===== src/rtl/div_core.sv =====
`timescale 1ns/1ps
// div_core: iterative restoring integer divider, signed (DIV) or unsigned (DIVU),
// retiring RADIX_BITS quotient bits per cycle, with divide-by-zero reporting
// and a done/busbusy hold handshake.
module div_core #(
  parameter int WIDTH      = 32,
  parameter int RADIX_BITS = 2
) (
  input  logic             clk,
  input  logic             rst,
  input  logic             start,
  input  logic             is_signed,
  input  logic             is_busbusy,
  input  logic [WIDTH-1:0] A,
  input  logic [WIDTH-1:0] B,
  output logic             busy,
  output logic             opreat_over,
  output logic             div_zero,
  output logic [WIDTH-1:0] Q,
  output logic [WIDTH-1:0] R
);

  localparam int          N  = WIDTH / RADIX_BITS;
  localparam int          CW = $clog2(N) + 1;
  localparam int unsigned RB = RADIX_BITS;

  typedef enum logic [1:0] {IDLE, CALC, FIX, DONE} state_e;

  state_e             state_q, state_d;
  logic [2*WIDTH-1:0] acc_q, acc_d;     // {partial remainder, dividend/quotient}
  logic [WIDTH-1:0]   dvs_q, dvs_d;     // divisor magnitude
  logic [CW-1:0]      cnt_q, cnt_d;
  logic               qneg_q, qneg_d;
  logic               rneg_q, rneg_d;
  logic               bzero_q, bzero_d;
  logic [WIDTH-1:0]   q_q, q_d;
  logic [WIDTH-1:0]   r_q, r_d;
  logic               dz_q, dz_d;

  logic [2*WIDTH-1:0] step;
  logic [WIDTH:0]     trial, diff;
  logic [WIDTH-1:0]   a_abs, b_abs, quo, rem;
  logic               accept;

  // RADIX_BITS chained shift/trial-subtract steps on the accumulator
  always_comb begin
    step  = acc_q;
    trial = '0;
    diff  = '0;
    for (int unsigned i = 0; i < RB; i++) begin
      trial = step[2*WIDTH-1:WIDTH-1];
      diff  = trial - {1'b0, dvs_q};
      if (diff[WIDTH]) step = {trial[WIDTH-1:0], step[WIDTH-2:0], 1'b0};
      else             step = {diff[WIDTH-1:0],  step[WIDTH-2:0], 1'b1};
    end
  end

  // Next-state, operand capture and result fix-up
  always_comb begin
    state_d = state_q;
    acc_d   = acc_q;
    dvs_d   = dvs_q;
    cnt_d   = cnt_q;
    qneg_d  = qneg_q;
    rneg_d  = rneg_q;
    bzero_d = bzero_q;
    q_d     = q_q;
    r_d     = r_q;
    dz_d    = dz_q;

    a_abs  = (is_signed && A[WIDTH-1]) ? -A : A;
    b_abs  = (is_signed && B[WIDTH-1]) ? -B : B;
    quo    = qneg_q ? -acc_q[WIDTH-1:0] : acc_q[WIDTH-1:0];
    rem    = rneg_q ? -acc_q[2*WIDTH-1:WIDTH] : acc_q[2*WIDTH-1:WIDTH];
    accept = start && ((state_q == IDLE) || (state_q == DONE && !is_busbusy));

    case (state_q)
      IDLE: ;
      CALC: begin
        acc_d = step;
        cnt_d = cnt_q + 1'b1;
        if (cnt_q == CW'(N - 1)) state_d = FIX;
      end
      FIX: begin
        if (bzero_q) begin
          q_d  = '1;
          r_d  = acc_q[WIDTH-1:0];
          dz_d = 1'b1;
        end else begin
          q_d  = quo;
          r_d  = rem;
          dz_d = 1'b0;
        end
        state_d = DONE;
      end
      DONE: if (!is_busbusy) state_d = IDLE;
      default: state_d = IDLE;
    endcase

    // On B == 0 the raw dividend is parked in the low half so FIX can return it as R
    if (accept) begin
      bzero_d = (B == '0);
      acc_d   = (B == '0) ? {{WIDTH{1'b0}}, A} : {{WIDTH{1'b0}}, a_abs};
      dvs_d   = b_abs;
      cnt_d   = '0;
      qneg_d  = is_signed & (A[WIDTH-1] ^ B[WIDTH-1]);
      rneg_d  = is_signed & A[WIDTH-1];
      state_d = (B == '0) ? FIX : CALC;
    end
  end

  // State and datapath registers, asynchronously cleared
  always_ff @(posedge clk or negedge rst) begin
    if (!rst) begin
      state_q <= IDLE;
      acc_q   <= '0;
      dvs_q   <= '0;
      cnt_q   <= '0;
      qneg_q  <= 1'b0;
      rneg_q  <= 1'b0;
      bzero_q <= 1'b0;
      q_q     <= '0;
      r_q     <= '0;
      dz_q    <= 1'b0;
    end else begin
      state_q <= state_d;
      acc_q   <= acc_d;
      dvs_q   <= dvs_d;
      cnt_q   <= cnt_d;
      qneg_q  <= qneg_d;
      rneg_q  <= rneg_d;
      bzero_q <= bzero_d;
      q_q     <= q_d;
      r_q     <= r_d;
      dz_q    <= dz_d;
    end
  end

  assign busy        = (state_q == CALC) || (state_q == FIX);
  assign opreat_over = (state_q == DONE);
  assign div_zero    = dz_q;
  assign Q           = q_q;
  assign R           = r_q;

endmodule


===== config.mk =====
export PLATFORM = asap7
export DESIGN_NAME = div_core
export DESIGN_NICKNAME = d
export VERILOG_FILES = /design/src/rtl/div_core.sv
export SDC_FILE = /design/constraint.sdc
export NUM_CORES = 1
export LEC_CHECK = 0
export ABC_AREA = 1
export BUFFER_PORTS_ARGS = -buffer_cell BUFx2_ASAP7_75t_R
export CAP_MARGIN = 10
export CORE_MARGIN = 1
export CORE_UTILIZATION = 30
export CORNER = BC
export CTS_CLUSTER_DIAMETER = 40
export DETAILED_ROUTE_END_ITERATION = 16
export MAX_ROUTING_LAYER = M5
export PLACE_DENSITY = 0.53
export SYNTH_ARGS = -nofsm -noshare
export SYNTH_HDL_FRONTEND = slang
export SYNTH_SLANG_ARGS = --single-unit

===== constraint.sdc =====
# times in ps, capacitances in fF
create_clock -name clk -period 960 [get_ports clk]
set_clock_uncertainty 10 [all_clocks]
set_input_delay 48 -clock clk [delete_from_list [all_inputs] [get_ports clk]]
set_output_delay 48 -clock clk [all_outputs]
set_load 3 [all_outputs]

==> results.json, run 1 <==
{
  "status": "finished, final reports clean",
  "maxCapViolations": 0,
  "yosys_warnings": 1,
  "area_delta_synth_final_pct": 9.53,
  "path_class": "register to register",
  "cp-endpoint": "acc_q[33]",
  "vias": 21807,
  "crit_path_end_kind": "register",
  "gp_congestion": 0.662,
  "grt-ovfl-total": 0,
  "wl_m2_um": 3340,
  "vias_per_cell": 7.24,
  "rows": 114,
  "final_hold_viol_count": 0,
  "tightest_slew_ps": 219,
  "final_nets": 2783,
  "synth_fa_ha_area_share_pct": 0.324,
  "grtUsageTotal_pct": 11.4,
  "period_share_pct": 74.1,
  "die_x_um": 33.0,
  "reg2reg_to": "acc_q[33]",
  "drtAntennaViolNets": 0,
  "die_area_sq_mm": 0.00109,
  "finalSetupViolCount": 0,
  "antenna_cells": 0,
  "port-buffer-count": 135,
  "cts_buffer_depth": 2,
  "start_util_pct": 30.3,
  "drt-total-wl_um": 7910,
  "fill_cells": 4835,
  "cts.clk_slew.worst_paths_ps": 13,
  "critPathLaunch": "acc_q[31]",
  "cts_resized": 0,
  "cts_buffers": 17,
  "layout-drive-gt1-share_pct": 20.6,
  "whs_path_depth": 3,
  "core_area_sq_um": 952,
  "dieHeight_um": 33.0,
  "synth_compound_area_share_pct": 28.2,
  "cts_num_sinks": 171,
  "syn_inst": 2477,
  "cp-start-kind": "register",
  "netlist_area_sq_um": 288,
  "synth-seq-cells": 171,
  "cts-root-buf": "BUFx8",
  "synth_comb_area_leader": "compound AO/OA/AOI/OAI gates",
  "cp_max_fo": 32,
  "dr_wl_m3_um": 3860,
  "yosysSeqAreaShare_pct": 22.5,
  "grt_pass1_vias": 19308,
  "worst_r2r_path_depth": 22,
  "grt_pass1_wl_um": 11600,
  "r2r_setup_slack_ps": 249,
  "drtIter0Drc": 374,
  "crit_arrival_ps": 747,
  "maxSlewHeadroom_pct": 31.7,
  "htreeDepth": 4,
  "clock.fmax_mhz": 1410,
  "wl_m4_um": 543,
  "synthSimpleGateAreaFrac_pct": 27.8,
  "drc_errors": 0,
  "clk_latency_ps": 67,
  "dpl.hpwl_um": 6410,
  "r2r-start": "acc_q[31]",
  "min_period_ps": 711,
  "slew_violations": 0,
  "rsz0062_at_grt": "no",
  "tritoncts": "done",
  "cp.required_ps": 996,
  "drt-wirelength-per-cell_um": 2.63,
  "synthXorXnorAreaFrac_pct": 11.8,
  "min_path_type": "input port to register",
  "syn_area_per_cell_sq_um": 0.116,
  "grt_max_degree": 95,
  "synth_cell_types": 41,
  "tns_ps": 0,
  "ios": 136,
  "drt_first_pass_iters": 4
}
cell families after synthesis:
logic type	Yosys count
xor gates and xnor gates	212
adders and majority gates	6
other	1
buffers and inverters	509
AOI/OAI and AO/OA	722
DFF	171
and+or+nand+nor	856
sequential cells by signal, summed over array words and instances, names as in the netlist:
register / count
cnt_q: 5
div_zero: 1
bzero_q: 1
qneg_q: 1
acc_q: 64
Q: 32
R: 32
state_q: 2
rneg_q: 1
dvs_q: 32
layout by cell type (no fill, tap or decap), drive strengths merged, types with 8 or more instances in the layout:
cell       instances
AND2              42
AND3              40
AO21             143
AO22              10
AO221             23
AO32              30
AOI21            194
AOI22             24
BUF              183
DFFASRHQN        171
INV              397
NAND2            321
NAND3             34
NOR2             374
NOR3               9
OA21              51
OAI21            233
OR4               12
OR5                8
TIEHI            171
XNOR2             50
XOR2             162
metrics by stage:
| stage | hold slack [ps] | cells | util (%) | instance area (sq um) | setup WS [ps] |
|---|---|---|---|---|---|
| after floorplan | 21.1 | 2647 | - | 296 | 424 |
| after global placement | 29.7 | 2962 | 32.1 | 306 | 279 |
| after detailed placement | 29.6 | 2962 | 32.1 | 306 | 266 |
| after CTS | 0.0113 | 3007 | 33.1 | 315 | 264 |
| after global routing | 2.85 | 3011 | 33.1 | 316 | 223 |
| final | 6.35 | 3011 | 33.1 | 316 | 249 |
Yosys cell counts (all sizes together):
cell type / count / share of area, %
AND2: 42 / 1.3
AND3: 40 / 1.2
AND4: 7 / 0.25
AO21: 143 / 4.3
AO22: 10 / 0.46
AO221: 23 / 1.2
AO31: 1 / 0.081
AO32: 30 / 1.2
AOI21: 194 / 7.9
AOI211: 2 / 0.12
AOI22: 24 / 1.2
AOI221: 1 / 0.071
BUF: 119 / 3.4
DFFASRHQN: 171 / 22
FA: 2 / 0.14
INV: 390 / 6.0
MAJ: 4 / 0.18
NAND2: 321 / 9.9
NAND3: 34 / 1.9
NOR2: 374 / 12
NOR3: 9 / 0.50
OA21: 51 / 1.8
OA211: 1 / 0.040
OA22: 7 / 0.35
OAI21: 233 / 9.4
OAI22: 2 / 0.10
OR2: 5 / 0.15
OR3: 4 / 0.12
OR4: 12 / 0.42
OR5: 8 / 0.32
TIEHI: 1 / 0.015
XNOR2: 50 / 2.8
XOR2: 162 / 9.0
worst min path at each step:
stage	endpoint	start	slack, ps
detailed placement	Q[15]	Q[15]	30
global route	acc_q[9]	A[9]	3
CTS	dvs_q[15]	B[15]	0.01
global placement	Q[15]	Q[15]	30
finish	dvs_q[15]	B[15]	6
floorplan	Q[0]	rst	21
area by class of cell:
| cell class | count | area (sq um) | share of cell area, % |
|---|---|---|---|
| Tie cell | 171 | 7.48 | 2.37 |
| Clock inverter | 14 | 3.03 | 0.961 |
| Clock buffer | 18 | 5.54 | 1.76 |
| Inverter | 390 | 17.2 | 5.46 |
| Timing Repair Buffer | 165 | 12.6 | 4.00 |
| Multi-Input combinational cell | 1796 | 197 | 62.3 |
| Tap cell | 286 | 8.34 | 2.64 |
| Sequential cell | 171 | 64.8 | 20.5 |
critical path, stage by stage, from the launching register on:
cell,delay (ps)
DFFASRHQNx1,61
INVx1,34
NOR2x1,21
FAx1,42
AOI21x1,17
OAI21x1,19
AOI21x1,22
OAI21x1,30
NOR2x1,19
NOR2x1,43
BUFx3,41
NAND2x1,26
NAND2x1,24
XOR2x2,29
NAND2x1,19
NOR2x2,21
NAND2x2,14
NOR3x1,14
NAND2x1,16
NAND3x1,15
NAND2x2,72
NOR2x1,25
OAI21x1,14
layer usage:
layer	vias up	part of all wire, %	GRT usage (%)
M6	0	0	-
M5	0	2.1	1.46
M7	-	0	-
M4	145	6.9	1.66
M2	12422	42	21.7
M1	8257	-	-
M3	983	49	17.5
timing repair:
| item | 4_1_cts | 5_1_grt |
|---|---|---|
| endpoints found under the setup margin | 0 | 0 |
| hold endpoints to repair | 11 | 10 |
| setup buffers | 0 | 0 |
| hold buffers | 13 | 3 |
Power of run 1 is left out: the tool's default activity adds up to more than one toggle a clock period on the data nets, which glitch-free logic cannot reach.
==> inputs of run 2 (changes only) <==
==> constraint.sdc (replaced) <==
# times in ps, capacitances in fF
create_clock -name clk -period 682 [get_ports clk]
set_clock_uncertainty 10 [all_clocks]
set_input_delay 34.1 -clock clk [delete_from_list [all_inputs] [get_ports clk]]
set_output_delay 34.1 -clock clk [all_outputs]
set_load 3 [all_outputs]
==> run 2 against run 1 <==
Non-clock buffer count up 110. Worst hold slack worse by 6.0 ps. Sequential share of layout area down 0.54 points. Via count up 1.7%. Cell area up 2.7%. Worst setup slack worse by 200 ps. Fmax up 12%. Highest routed layer unchanged. Utilization up 0.89 points.
==> results.json, run 2 (synthesized netlist as in run 1, its figures left out) <==
{
  "vias": 22188,
  "final_nets": 2893,
  "critPathLaunch": "dvs_q[1]",
  "cts_setup_buffers": 0,
  "cp_max_fo": 18,
  "grt.m2_usage_pct": 21.7,
  "pre_cts_slack_ps": 61.3,
  "globalRoutem3Util_pct": 17.5,
  "setup_slack_ps": 48.5,
  "cts-root-buf": "BUFx8",
  "tns_ps": 0,
  "maxCapViolations": 0,
  "crit_path_end_kind": "register",
  "clock.fmax_mhz": 1580,
  "final_common_cell": "INVx1",
  "cp.required_ps": 715,
  "cts_buffers": 17,
  "rsz0062_at_grt": "no",
  "antenna_cells": 0,
  "finalSetupViolCount": 0,
  "cts_hold_buf": 88,
  "die_x_um": 33.0,
  "core_area_sq_um": 952,
  "area_delta_synth_final_pct": 12.5,
  "cts_buffer_depth": 2,
  "crit_arrival_ps": 667,
  "grt_pass1_vias": 19328,
  "final_hold_viol_count": 0,
  "rows": 114,
  "vias_per_cell": 7.11,
  "cts_resized": 0,
  "min_path_type": "input port to register",
  "drc_errors": 0,
  "largest-register": "acc_q",
  "largest_reg_flops": 64,
  "grt.m4_usage_pct": 1.97,
  "cts.clk_slew.worst_paths_ps": 14,
  "gp_congestion": 0.651,
  "hp-start": "A[7]",
  "dpl.hpwl_um": 6490,
  "grt_pass1_wl_um": 11700,
  "cts_num_sinks": 171,
  "drtAntennaViolNets": 0,
  "mostFrequentLayoutCells": "377 x INVx1, 355 x NOR2x1, 311 x NAND2x1, 242 x BUFx2, 233 x OAI21x1",
  "dpl_cell_area_sq_um": 308,
  "status": "finished, final reports clean",
  "ios": 136,
  "tritoncts": "done",
  "drtIter0Drc": 333,
  "start_util_pct": 30.3,
  "grt_max_degree": 96,
  "grt.busiest_layer": "M2",
  "dieHeight_um": 33.0,
  "design_area_sq_um": 324,
  "grt-ovfl-total": 0,
  "htreeDepth": 4,
  "min_period_ps": 634,
  "tightest_slew_ps": 305,
  "grtUsageTotal_pct": 11.4,
  "r2r-start": "dvs_q[1]",
  "slew_violations": 0,
  "path_class": "register to register",
  "drt_first_pass_iters": 4,
  "layout-drive-gt1-share_pct": 23.7,
  "period_share_pct": 92.9,
  "drt-wirelength-per-cell_um": 2.56,
  "die_area_sq_mm": 0.00109,
  "clk_latency_ps": 82,
  "maxSlewHeadroom_pct": 4.79,
  "drt-total-wl_um": 7980,
  "cp-start-kind": "register",
  "port-buffer-count": 135
}
[run 2: cell types whose count changed in the layout (fill, tap and decap cells not counted), sizes merged]
cell and change:
BUF +110, CKINVDC +1, INV -1
[run 2: path summary, 6_finish.rpt]
check	slack, ps	depth (start not counted)	end
max in group asynchronous	545	5	dvs_q[20]
worst max-delay path	48	23	acc_q[58]
min in group asynchronous	6	5	R[12]
worst min register to register	30	1	Q[15]
worst max register to register	48	23	acc_q[58]
worst min-delay path	0.4	5	acc_q[7]
[run 2: area by class of cell]
type	count	area [sq um]
Fill cell	4855	628
Tie cell	171	7.48
Sequential cell	171	64.8
Tap cell	286	8.34
Multi-Input combinational cell	1796	197
Clock buffer	18	5.48
Clock inverter	14	3.27
Inverter	390	17.2
Timing Repair Buffer	275	20.9
[run 2: critical path, cell delays in order, from the launching register on]
cell and delay, ps:
DFFASRHQNx1 55, INVx1 36, FAx1 50, AOI21x1 17, OAI21x1 20, AOI21x1 22
OAI21x1 30, NOR2x2 25, NOR2x2 34, BUFx6f 29, NAND2x1 10, NAND2x1 22
XOR2x2 36, NAND2x2 11, NOR2x1 21, INVx1 17, NOR2x1 11, NAND2x1 8
NAND2x1 14, OAI21x1 11, NAND2x2 34, BUFx6f 28, NOR2x1 14, OAI21x1 10
[run 2: per-stage QoR]
step | hold slack, ps | instances | utilization (%)
after floorplan | 7.20 | 2647 | -
after global placement | 29.6 | 2981 | 32.3
after detailed placement | 29.5 | 2981 | 32.3
after CTS | 0.189 | 3101 | 33.9
after global routing | 0.515 | 3121 | 34.0
final | 0.355 | 3121 | 34.0
[run 2: per-layer routing]
layer	share of wire (%)	up-vias	wire length (um)
M7	0	-	0
M6	0	0	0
M5	2.0	0	156
M4	7.3	134	586
M3	48	1040	3850
M2	42	12537	3390
M1	-	8477	-
Power of run 2 is left out for the same reason.
